==> config.mk <==
export PLATFORM = asap7
export DESIGN_NAME = hazard_ctrl
export DESIGN_NICKNAME = d
export VERILOG_FILES = /design/src/rtl/hazard_ctrl.sv
export SDC_FILE = /design/constraint.sdc
export NUM_CORES = 1
export LEC_CHECK = 0
export ABC_AREA = 0
export ABC_CLOCK_PERIOD_IN_PS = 175
export BUFFER_PORTS_ARGS = -buffer_cell BUFx2_ASAP7_75t_R
export CAP_MARGIN = 20
export CORE_AREA = 1.2 1.2 5.3 5.5
export CORNER = TC
export DETAILED_ROUTE_END_ITERATION = 10
export DIE_AREA = 0 0 6.5 6.7
export PLACE_DENSITY_LB_ADDON = 0.25
export SYNTH_ARGS = -nofsm -noshare
export SYNTH_HDL_FRONTEND = slang
export SYNTH_SLANG_ARGS = --single-unit
==> constraint.sdc <==
# times in ps, capacitances in fF
create_clock -name clk -period 175 [get_ports clk]
set_clock_uncertainty 15 [all_clocks]
set_input_delay 8.75 -clock clk [delete_from_list [all_inputs] [get_ports clk]]
set_output_delay 8.75 -clock clk [all_outputs]
set_load 0.5 [all_outputs]
==> src/rtl/hazard_ctrl.sv <==
// hazard_ctrl: pipeline hazard controller beside the decode stage.
// Detects load-use hazards between ID and a load in EX (stall + bubble),
// and flushes IF/ID on taken branches / jumps. Stall and flush responses
// are combinational (same cycle); multi-cycle stalls/flushes are tracked by
// a small RUN/STALL/FLUSH state machine with a 2-bit remaining-cycle count.
// Optional macro HAZARD_STATS_EN adds saturating stall/flush event counters
// (ports stallCount, flushCount).
module hazard_ctrl #(
    parameter int LOAD_STALL   = 1,
    parameter int FLUSH_CYCLES = 1
) (
    input  logic        clk,
    input  logic        rst_n,
    input  logic [4:0]  idRs,
    input  logic [4:0]  idRt,
    input  logic        idUsesRt,
    input  logic [4:0]  exRt,
    input  logic        exMemRead,
    input  logic        branchTaken,
    input  logic        jump,
    output logic        stallPc,
    output logic        stallIfId,
    output logic        bubbleIdEx,
    output logic        flushIfId,
`ifdef HAZARD_STATS_EN
    output logic [15:0] stallCount,
    output logic [15:0] flushCount,
`endif
    output logic        busy
);

    // Elaboration-time legality check of the cycle-count parameters.
    if (LOAD_STALL < 1 || LOAD_STALL > 4) begin : g_bad_load_stall
        $error("hazard_ctrl: LOAD_STALL=%0d outside 1..4", LOAD_STALL);
    end
    if (FLUSH_CYCLES < 1 || FLUSH_CYCLES > 4) begin : g_bad_flush_cycles
        $error("hazard_ctrl: FLUSH_CYCLES=%0d outside 1..4", FLUSH_CYCLES);
    end

    typedef enum logic [1:0] {
        RUN   = 2'd0,
        STALL = 2'd1,
        FLUSH = 2'd2
    } state_t;

    // Counter reload values: the first stall/flush cycle is spent in RUN,
    // so the remaining-cycle count starts at N-2.
    localparam logic [1:0] STALL_RELOAD = (LOAD_STALL   > 1) ? 2'(LOAD_STALL - 2)   : 2'd0;
    localparam logic [1:0] FLUSH_RELOAD = (FLUSH_CYCLES > 1) ? 2'(FLUSH_CYCLES - 2) : 2'd0;
    localparam bit         MULTI_STALL  = (LOAD_STALL   > 1);
    localparam bit         MULTI_FLUSH  = (FLUSH_CYCLES > 1);

    state_t     r_state;
    logic [1:0] r_cnt;
    state_t     w_state_nxt;
    logic [1:0] w_cnt_nxt;
    logic       w_hz;
    logic       w_br;

    // Load-use hazard and control-flow change; $0 never creates a hazard.
    assign w_hz = exMemRead && (exRt != 5'd0) &&
                  ((exRt == idRs) || (idUsesRt && (exRt == idRt)));
    assign w_br = branchTaken || jump;

    // State register with synchronous active-low reset.
    always_ff @(posedge clk) begin
        // NOTE: sequential state uses non-blocking assignments so every
        // register samples pre-edge values regardless of block ordering.
        if (!rst_n) begin
            r_state <= RUN;
            r_cnt   <= 2'd0;
        end else begin
            r_state <= w_state_nxt;
            r_cnt   <= w_cnt_nxt;
        end
    end

    // Next-state and counter logic; a branch always wins over a hazard.
    always_comb begin
        // NOTE: defaults first so no path leaves a signal unassigned
        // (otherwise a latch is inferred).
        w_state_nxt = r_state;
        w_cnt_nxt   = r_cnt;
        unique case (r_state)
            RUN: begin
                if (w_br) begin
                    if (MULTI_FLUSH) begin
                        w_state_nxt = FLUSH;
                        w_cnt_nxt   = FLUSH_RELOAD;
                    end
                end else if (w_hz) begin
                    if (MULTI_STALL) begin
                        w_state_nxt = STALL;
                        w_cnt_nxt   = STALL_RELOAD;
                    end
                end
            end
            STALL, FLUSH: begin
                if (w_br) begin
                    // A branch aborts a stall, or restarts an ongoing flush.
                    if (MULTI_FLUSH) begin
                        w_state_nxt = FLUSH;
                        w_cnt_nxt   = FLUSH_RELOAD;
                    end else begin
                        w_state_nxt = RUN;
                        w_cnt_nxt   = 2'd0;
                    end
                end else if (r_cnt == 2'd0) begin
                    w_state_nxt = RUN;
                end else begin
                    w_cnt_nxt = r_cnt - 2'd1;
                end
            end
            default: begin
                w_state_nxt = RUN;
                w_cnt_nxt   = 2'd0;
            end
        endcase
    end

    // Output decode; everything is forced low while reset is asserted.
    always_comb begin
        stallPc    = 1'b0;
        stallIfId  = 1'b0;
        bubbleIdEx = 1'b0;
        flushIfId  = 1'b0;
        busy       = 1'b0;
        if (rst_n) begin
            unique case (r_state)
                RUN: begin
                    if (w_br) begin
                        flushIfId = 1'b1;
                    end else if (w_hz) begin
                        stallPc    = 1'b1;
                        stallIfId  = 1'b1;
                        bubbleIdEx = 1'b1;
                    end
                end
                STALL: begin
                    busy = 1'b1;
                    if (w_br) begin
                        flushIfId = 1'b1;
                    end else begin
                        stallPc    = 1'b1;
                        stallIfId  = 1'b1;
                        bubbleIdEx = 1'b1;
                    end
                end
                FLUSH: begin
                    busy      = 1'b1;
                    flushIfId = 1'b1;
                end
                default: begin
                    busy = 1'b0;
                end
            endcase
        end
    end

`ifdef HAZARD_STATS_EN
    logic [15:0] r_stall_count;
    logic [15:0] r_flush_count;

    // Saturating event counters, cleared by reset.
    always_ff @(posedge clk) begin
        if (!rst_n) begin
            r_stall_count <= 16'd0;
            r_flush_count <= 16'd0;
        end else begin
            if (stallPc && (r_stall_count != 16'hFFFF)) begin
                r_stall_count <= r_stall_count + 16'd1;
            end
            if (flushIfId && (r_flush_count != 16'hFFFF)) begin
                r_flush_count <= r_flush_count + 16'd1;
            end
        end
    end

    assign stallCount = r_stall_count;
    assign flushCount = r_flush_count;
`else
    // Statistics counters are not built in this configuration.
`endif

endmodule

### Word-level counts from Yosys, hierarchy flattened

Cells that the tools add are included.

* add/subtract/negate cells: 1
* equal/unequal tests: 6
* mux-type cells: 16
* bitwise gates (word level): 1
* reduce and logical (&&, ||, !) cells: 12

Operator list (number)
* $eq A5 B5 Y1: 2
* $mux W1: 8
* $mux W2: 4
* $pmux W2 S2: 2
* $reduce_bool A5 Y1: 1
* $logic_not A2 Y1: 2
* $pmux W1 S2: 2
* $reduce_and A2 Y1: 2
* $reduce_or A2 Y1: 2
* $logic_and A1 B1 Y1: 3
* $ne A3 B1 Y1 const B: 1
* $ne A3 B3 Y1 const B: 1
* $eq A2 B1 Y1 const B: 1
* $eq A2 B2 Y1 const B: 1
* $logic_or A1 B1 Y1: 2
* $sub A2 B1 Y2 const B: 1
* $not A1 Y1: 1

* register bits after elaboration: 4
* input port bits: 21
* logic and storage cells: 38

### Depth between registers and ports, before layout

Gate-level depths: netlist (run 1).

* word-level depth: 8
* mapped depth: 5
* depth with buffers taken out: 4

### Worst setup path after synthesis (run 1)

Ideal clock, no wire load.

* kind: input to output
* start: input port idRt[3]
* end: output port stallIfId
* arrival: 121.1 ps
* slack: 30.2 ps
* cell stages on the path: 5
* buffers on the path: 1
* cell sequence: XNOR2x1 > AND4x1 > AND3x1 > OA21x2 > BUFx2

* cells in the longest elaborated chain, start to end: 8

Ends and longest elaborated chain
* start: declaration: line 15 `input logic [4:0] idRt,`
* $eq A5 B5 Y1: line 62 `((exRt == idRs) || (idUsesRt && (exRt == idRt)));`
* $logic_and A1 B1 Y1: line 62
* $logic_or A1 B1 Y1: line 62
* $logic_and A1 B1 Y1: line 61 `assign w_hz = exMemRead && (exRt != 5'd0) &&`
* $mux W1 (2 in a row)
* $pmux W1 S2
* $mux W1
* end: declaration: line 22 `output logic stallIfId,`

Every way passes these cells.

### Worst setup path after layout (run 1)

* start: input port exRt[1]
* end: output port stallPc

* cells in the longest elaborated chain, start to end: 8
* elaborated cells on any way between the ends: 11

Ends and longest elaborated chain
* start: declaration: line 17 `input logic [4:0] exRt,`
* $eq A5 B5 Y1: line 62
* $logic_and A1 B1 Y1: line 62
* $logic_or A1 B1 Y1: line 62
* $logic_and A1 B1 Y1 (*): line 61
* $mux W1 (*): line 133 `end else if (w_hz) begin`
* $mux W1 (*): line 131 `if (w_br) begin`
* $pmux W1 S2 (*): line 129 `unique case (r_state)`
* $mux W1 (*): line 128 `if (rst_n) begin`
* end: declaration: line 21 `output logic stallPc,`

Every way passes the cells marked *; elsewhere a longest branch is shown, timed or not.

==> results of run 1 <==
## metal layers
metal,global-route usage [%],up-vias
M4,0.873,11
M5,0.823,0
M7,0,-
M1,-,109
M2,5.87,149
M3,3.58,29
M6,0,0
## power by group through the flow
| stage | registers (mW) | clock network, mW | logic, mW |
|---|---|---|---|
| after floorplan | 0 | 0 | 0.0110 |
| after global placement | 0 | 0 | 0.0224 |
| after detailed placement | 0 | 0 | 0.0223 |
| after CTS | 0 | 0 | 0.0224 |
| after global routing | 0 | 0 | 0.0240 |
| final | 0 | 0 | 0.0228 |
## worst min path at each step
stage and to:
3_5_place_dp flushIfId, 4_1_cts flushIfId, 6_report flushIfId, 3_3_place_gp flushIfId
5_1_grt flushIfId, 2_1_floorplan flushIfId
## synth_stat cells (all sizes together)
library cell  number  area, um^2
OR5                1       0.131
BUF                3       0.219
AND4               2       0.204
NOR2               1      0.0875
AND3               1      0.0875
AND5               1       0.117
XNOR2             10        1.66
TIELO              1      0.0437
OA21               2       0.204
## per-stage QoR
stage | hold WS [ps] | area (um^2)
global placement | 50.2 | 5.16
CTS | 50.3 | 5.16
floorplan | 15.1 | 2.76
finish | 49.7 | 5.22
global route | 51.7 | 5.22
detailed placement | 50.1 | 5.16
## worst max-delay path, stage by stage
cell and delay [ps]:
BUFx3_ASAP7_75t_R 16, XNOR2x1_ASAP7_75t_R 22, AND4x1_ASAP7_75t_R 31, AND3x1_ASAP7_75t_R 25
OA21x2_ASAP7_75t_R 23, BUFx2_ASAP7_75t_R 18
## logic make-up after synthesis
| family | Yosys count | synth area share [%] |
|---|---|---|
| simple gates | 6 | 22.8 |
| other cells | 1 | 1.59 |
| compound gates | 2 | 7.41 |
| buf+inv | 3 | 7.94 |
| xor+xnor | 10 | 60.3 |
## area by class of cell
cell class / instances / area [um^2]
tie: 1 / 0.0437
timing repair buffer: 24 / 1.81
multi-input combinational: 18 / 2.49
fill: 97 / 11.2
tap: 30 / 0.875
==> metrics.md, run 1 <==
| Metric | Value |
|---|---|
| Status | `finished clean` |
| Slew Limit Headroom | `94.6%` |
| Number of instances resized during post-cts repair | `0` |
| I/O Buffers | `24` |
| Part of the power in registers | `0%` |
| Data arrival time at the worst-slack endpoint | `145 ps` |
| Post-Route Setup TNS | `0 ps` |
| Remaining routing DRC violations | `0` |
| Final cycle utilization of the critical path | `96.6%` |
| Pin slew with the least headroom to its limit | `17.3 ps` |
| Post-route insts no fill | `73` |
| Final Hold Violating Endpoints | `0` |
| Crit start category | `primary input` |
| I/O pin count | `26` |
| M4 wire len | `13 um` |
| Commonest non-fill, non-tap cells in the layout | `20 x BUFx2_ASAP7_75t_R, 6 x XNOR2x2_ASAP7_75t_R, 4 x XNOR2x1_ASAP7_75t_R, 4 x BUFx3_ASAP7_75t_R` |
| Clk network pwr share | `0%` |
| Total congestion overflow | `0` |
| Final weighted congestion of routability-driven global placement | `0.457` |
| Clock buffers | `0` |
| Yosys cell types | `10` |
| Cell Count Post-Placement | `73` |
| Pwr dens | `4360 mW/mm^2` |
| Via density per instance | `4.08` |
| Startpoint of the most critical setup path | `exRt[1]` |
| Avg Synthesized Cell Area | `0.125 um^2` |
| Buffer count from post-CTS setup fixing | `0` |
| Internal power | `0.0154 mW` |
| Cts-stage hold buffer count | `0` |
| Kind of path behind the tightest hold check | `primary input to output port` |
| LEAKAGE | `3.85 nW` |
| Routed len/inst | `1.15 um` |
| Sequential cell area in the final layout | `0 um^2` |
| Proportion of synthesized chip area in sequential cells | `0%` |
| IR Drop Worst-Case VDD | `732 uV` |
| Die extent in y | `6.70 um` |
| Area Overhead vs Synth | `89.4%` |
| Most common library cell in the layout ignoring fill and taps | `BUFx2_ASAP7_75t_R` |
| M3 routed WL | `28 um` |
| Final routed wirelength across all metal layers | `84 um` |
| F_max | `5.91 GHz` |
| CP endpoint kind | `output port` |
| WP data required | `151 ps` |
| Count of pins over their slew limit | `0` |
| Row count | `15` |
| Die width | `6.50 um` |
| Core footprint | `16.4 um^2` |
| Die outline area | `43.6 um^2` |
| Yosys warnings | `1` |
| Min Tclk post-route | `169 ps` |
| Worst hold stages | `3` |
| Flip-flop and latch count | `0` |
| Global-route wire length before repair | `129 um` |
| Class of the most critical setup path | `primary input to output port` |
| Number of endpoints failing setup at the final stage | `0` |
| Iter 0 DRT Violations | `0` |
| Highest signal layer in the routed design | `M5` |
| M2 Wirelength | `33 um` |
| Cells after synthesis | `22` |
| Setup ws final | `5.89 ps` |
| Combinational share of power | `100.0%` |
| Vias in the first global route | `330` |
| Net Count, Synth | `43` |
| Starting Density | `16.8%` |
| Setup slack at placement | `1.42 ps` |
| Largest net degree at the start of global routing | `4` |
| Diode insertion count for antenna repair | `0` |
| CP max FO | `3` |
| Net switching power of the design | `0.00741 mW` |
| Total standard cell area after synthesis | `2.76 um^2` |
| Core occupancy in the finished layout | `31.8%` |
| Sw frac | `32.5%` |
| Power, Total | `0.0228 mW` |
| Unrepaired setup endpoints after global routing | `no` |
| Overall via count from detail_route | `298` |
| First-pass iteration count of the detailed router | `1` |
| Overall routing resource usage | `2.27%` |
| Fraction of final layout cells with drive strength greater than 1 | `76.7%` |
| Final net count | `66` |
| Number of max-cap violations | `0` |
| Critical path capture point | `stallPc` |
| Antenna Violating Nets Remaining | `0` |
| Total half-perimeter wirelength after legalization and detailed placement | `80 um` |
| Hold_sp | `rst_n` |
Power figures use the tool's default switching activity.
==> inputs of run 2 (changes only) <==
CAP_MARGIN = default   (was 20)
CORE_AREA = 0.8 0.8 4.9 5.1   (was 1.2 1.2 5.3 5.5)
DIE_AREA = 0 0 5.7 5.9   (was 0 0 6.5 6.7)
RECOVER_POWER = 50   (was default)
==> metrics.md, run 2 (synthesis results as in run 1) <==
| Metric | Value |
|---|---|
| F_max | `5.95 GHz` |
| Post-route worst hold slack | `49.2 ps` |
| Starting Density | `16.8%` |
| Commonest non-fill, non-tap cells in the layout | `19 x BUFx2_ASAP7_75t_R, 6 x XNOR2x2_ASAP7_75t_R, 5 x BUFx3_ASAP7_75t_R` |
| I/O Buffers | `24` |
| CP endpoint kind | `output port` |
| Sequential cell area in the final layout | `0 um^2` |
| Crit start category | `primary input` |
| Vias in the first global route | `323` |
| Total congestion overflow | `0` |
| Pin slew with the least headroom to its limit | `17.0 ps` |
| Routed len/inst | `0.945 um` |
| Number of max-cap violations | `0` |
| Data arrival time at the worst-slack endpoint | `144 ps` |
| Overall via count from detail_route | `264` |
| Cts-stage hold buffer count | `0` |
| Flip-flop and latch count | `0` |
| Total half-perimeter wirelength after legalization and detailed placement | `70.5 um` |
| I/O pin count | `26` |
| Min Tclk post-route | `168 ps` |
| Overall routing resource usage | `2.60%` |
| Area Overhead vs Synth | `89.9%` |
| Die outline area | `33.6 um^2` |
| WP data required | `151 ps` |
| Count of pins over their slew limit | `0` |
| Row count | `15` |
| Filler cell count in the final layout | `101` |
| Most common library cell in the layout ignoring fill and taps | `BUFx2_ASAP7_75t_R` |
| Die width | `5.70 um` |
| IR Drop Worst-Case VDD | `614 uV` |
| Die extent in y | `5.90 um` |
| Iter 0 DRT Violations | `0` |
| CP max FO | `3` |
| Final routed wirelength across all metal layers | `69 um` |
| Antenna Violating Nets Remaining | `0` |
| Clock buffers | `0` |
| Slew Limit Headroom | `94.7%` |
| Multi-input gate area | `2.49 um^2` |
| Kind of path behind the tightest hold check | `primary input to output port` |
| Pwr dens | `4320 mW/mm^2` |
| Class of the most critical setup path | `primary input to output port` |
| Final Hold Violating Endpoints | `0` |
| Fraction of final layout cells with drive strength greater than 1 | `76.7%` |
| Number of endpoints failing setup at the final stage | `0` |
| Largest net degree at the start of global routing | `4` |
| Via density per instance | `3.62` |
| Power, Total | `0.0226 mW` |
| Final net count | `66` |
| Diode insertion count for antenna repair | `0` |
| Final weighted congestion of routability-driven global placement | `0.459` |
| Final cycle utilization of the critical path | `96.1%` |
| Unrepaired setup endpoints after global routing | `yes` |
| Remaining routing DRC violations | `0` |
| First-pass iteration count of the detailed router | `1` |
| Global-route wire length before repair | `119 um` |
| Core footprint | `16.4 um^2` |
| Status | `finished clean` |
| Post-Route Setup TNS | `0 ps` |
| LEAKAGE | `3.92 nW` |
-- run 2: area by class of cell --
cell class,instances,share of cell area [%]
multi-input cells,18,47.6
repair buffers,24,34.8
well taps,30,16.7
tie cells,1,0.836
-- run 2: worst paths after layout --
kind	from	endpoint	slack, ps	depth (start not counted)
setup / recovery	exRt[1]	stallIfId	7	6
hold / removal	rst_n	flushIfId	49	3
-- run 2: critical path, stage by stage --
cell,delay [ps]
BUFx3_ASAP7_75t_R,17
XNOR2x1_ASAP7_75t_R,22
AND4x1_ASAP7_75t_R,31
AND3x1_ASAP7_75t_R,24
OA21x2_ASAP7_75t_R,23
BUFx2_ASAP7_75t_R,18
-- run 2: repair_timing --
item                                    CTS  global route
resized for setup                         0             5
endpoints found under the setup margin    0             3
setup buffers                             0             0
endpoints found under the hold margin     0             0
-- run 2: power breakdown --
| group | leakage, nW | internal, mW | switching, mW |
|---|---|---|---|
| Combinational | 3.92 | 0.0154 | 0.00726 |
| Clock | 0 | 0 | 0 |
| Sequential | 0 | 0 | 0 |
| Total | 3.92 | 0.0154 | 0.00726 |
-- run 2: stage by stage --
stage          std cells  utilization (%)  cell area [um^2]  setup WS, ps
6_report              73             31.9              5.23          6.85
5_1_grt               73             31.9              5.23        -0.151
2_1_floorplan         22                -              2.76          30.2
3_3_place_gp          73             31.5              5.16          1.13
4_1_cts               73             31.5              5.16         0.560
3_5_place_dp          73             31.5              5.16         0.643
-- run 2: metal layers --
metal | global-route usage, % | vias to the layer above | wire [um]
M7 | 0 | - | 0
M3 | 5.13 | 25 | 26
M4 | 0.862 | 10 | 7
M1 | - | 111 | -
M5 | 1.05 | 0 | 6
M6 | 0 | 0 | 0
M2 | 5.59 | 118 | 29
==> inputs of run 3 (changes only) <==
REMOVE_ABC_BUFFERS = 1   (was default)
==> metrics.md, run 3 (synthesis results as in run 1) <==
| Metric | Value |
|---|---|
| Combinational share of power | `100.0%` |
| Pin slew with the least headroom to its limit | `16.6 ps` |
| Number of max-cap violations | `0` |
| M4 wire len | `13 um` |
| Commonest non-fill, non-tap cells in the layout | `20 x BUFx2_ASAP7_75t_R, 6 x XNOR2x2_ASAP7_75t_R, 4 x XNOR2x1_ASAP7_75t_R, 4 x BUFx3_ASAP7_75t_R` |
| Routed len/inst | `1.03 um` |
| Min Tclk post-route | `170 ps` |
| Row count | `15` |
| Setup slack at placement | `0.471 ps` |
| CP endpoint kind | `output port` |
| Via density per instance | `3.78` |
| M2 Wirelength | `34 um` |
| Final Hold Violating Endpoints | `0` |
| Largest net degree at the start of global routing | `4` |
| Net switching power of the design | `0.00742 mW` |
| CP max FO | `3` |
| LEAKAGE | `3.85 nW` |
| Slew Limit Headroom | `94.8%` |
| Core occupancy in the finished layout | `31.8%` |
| Cell-by-cell trace of the critical path | `BUFx3 > XNOR2x1 > AND4x1 > AND3x1 > OA21x2 > BUFx2` |
| Overall routing resource usage | `2.75%` |
| Global-route wire length before repair | `124 um` |
| Internal power | `0.0154 mW` |
| GRT M2 Usage | `7.31%` |
| Buffer count from post-CTS setup fixing | `0` |
| Endpoint of the worst hold path | `flushIfId` |
| Hold_sp | `rst_n` |
| I/O pin count | `26` |
| Most common library cell in the layout ignoring fill and taps | `BUFx2_ASAP7_75t_R` |
| I/O Buffers | `24` |
| Total congestion overflow | `0` |
| Die outline area | `33.6 um^2` |
| IR Drop Worst-Case VDD | `815 uV` |
| Flip-flop and latch count | `0` |
| Count of pins over their slew limit | `0` |
| Final weighted congestion of routability-driven global placement | `0.469` |
| Overall via count from detail_route | `276` |
| Kind of path behind the tightest hold check | `primary input to output port` |
| Fraction of final layout cells with drive strength greater than 1 | `76.7%` |
| Class of the most critical setup path | `primary input to output port` |
| WP data required | `151 ps` |
| F_max | `5.88 GHz` |
| GR Layer Usage M4 | `1.48%` |
| Pwr dens | `4370 mW/mm^2` |
| Remaining routing DRC violations | `0` |
| M3 global-route usage | `4.44%` |
| Final net count | `66` |
| Core footprint | `16.4 um^2` |
| Sw frac | `32.6%` |
| First-pass iteration count of the detailed router | `2` |
| Worst hold stages | `3` |
| Vias in the first global route | `310` |
| Starting Density | `16.8%` |
| Post-route worst hold slack | `49.6 ps` |
| Sequential cell area in the final layout | `0 um^2` |
| Post-Route Setup TNS | `0 ps` |
| Final routed wirelength across all metal layers | `75 um` |
| Setup ws final | `4.98 ps` |
| Die width | `5.70 um` |
| Antenna Violating Nets Remaining | `0` |
| Filler cell count in the final layout | `87` |
| Unrepaired setup endpoints after global routing | `no` |
| Diode insertion count for antenna repair | `0` |
| Final cycle utilization of the critical path | `97.2%` |
| Part of the power in registers | `0%` |
| Power, Total | `0.0228 mW` |
| Status | `finished clean` |
| Area Overhead vs Synth | `89.4%` |
| Die extent in y | `5.90 um` |
| Clk network pwr share | `0%` |
| Largest stage delay on the critical path | `32 ps` |
| M3 routed WL | `26 um` |
| Iter 0 DRT Violations | `4` |
| Clock buffers | `0` |
| Slowest cell on the critical path | `AND4x1_ASAP7_75t_R` |
| Most used routing layer in global routing | `M2` |
| Data arrival time at the worst-slack endpoint | `146 ps` |
| Number of endpoints failing setup at the final stage | `0` |
| Crit start category | `primary input` |
-- run 3: cell types whose count changed in the layout (fill, tap and decap cells not counted) --
cell	previous run	this run
BUFx2_ASAP7_75t_R	19	20
BUFx3_ASAP7_75t_R	5	4
-- run 3: how the worst max path moves through the flow --
stage                  from  cells past startpoint  slack [ps]    endpoint
floorplan           idRt[3]                      4          48  bubbleIdEx
global placement    exRt[3]                      6           2     stallPc
detailed placement  exRt[3]                      6         0.5     stallPc
CTS                 exRt[3]                      6         0.2     stallPc
global route        exRt[1]                      6         0.2   stallIfId
finish              exRt[1]                      6           5     stallPc
-- run 3: what timing repair did --
item	CTS	global route
hold buffers	0	0
hold endpoints to repair	0	0
endpoints found under the setup margin	0	3
gates resized for setup	0	4
-- run 3: cell type report --
class / count / area (um^2) / share of cell area (%)
Timing Repair Buffer: 24 / 1.81 / 34.6
Tie cell: 1 / 0.0437 / 0.838
Tap cell: 30 / 0.875 / 16.8
Multi-Input combinational cell: 18 / 2.49 / 47.8
-- run 3: power by group through the flow --
stage                     Sequential, mW  Combinational, mW  Clock (mW)
after floorplan                        0             0.0106           0
after global placement                 0             0.0224           0
after detailed placement               0             0.0223           0
after CTS                              0             0.0224           0
after global routing                   0             0.0241           0
final                                  0             0.0228           0
-- run 3: through the flow --
step,cells,area [um^2]
3_3_place_gp,73,5.16
6_report,73,5.22
2_1_floorplan,19,2.54
5_1_grt,73,5.22
3_5_place_dp,73,5.16
4_1_cts,73,5.16
-- run 3: critical path: cells and delay by family --
family	cells	cell delay (ps)
AO/OA/AOI/OAI	1	24
buffers and inverters	2	35
XOR/XNOR	1	21
AND/OR/NAND/NOR	2	57
-- run 3: per-layer routing --
| metal | up-vias | share of wire [%] |
|---|---|---|
| M1 | 111 | - |
| M2 | 132 | 45 |
| M3 | 27 | 35 |
| M4 | 6 | 17 |
| M5 | 0 | 1.3 |
| M6 | 0 | 0 |
| M7 | - | 0 |
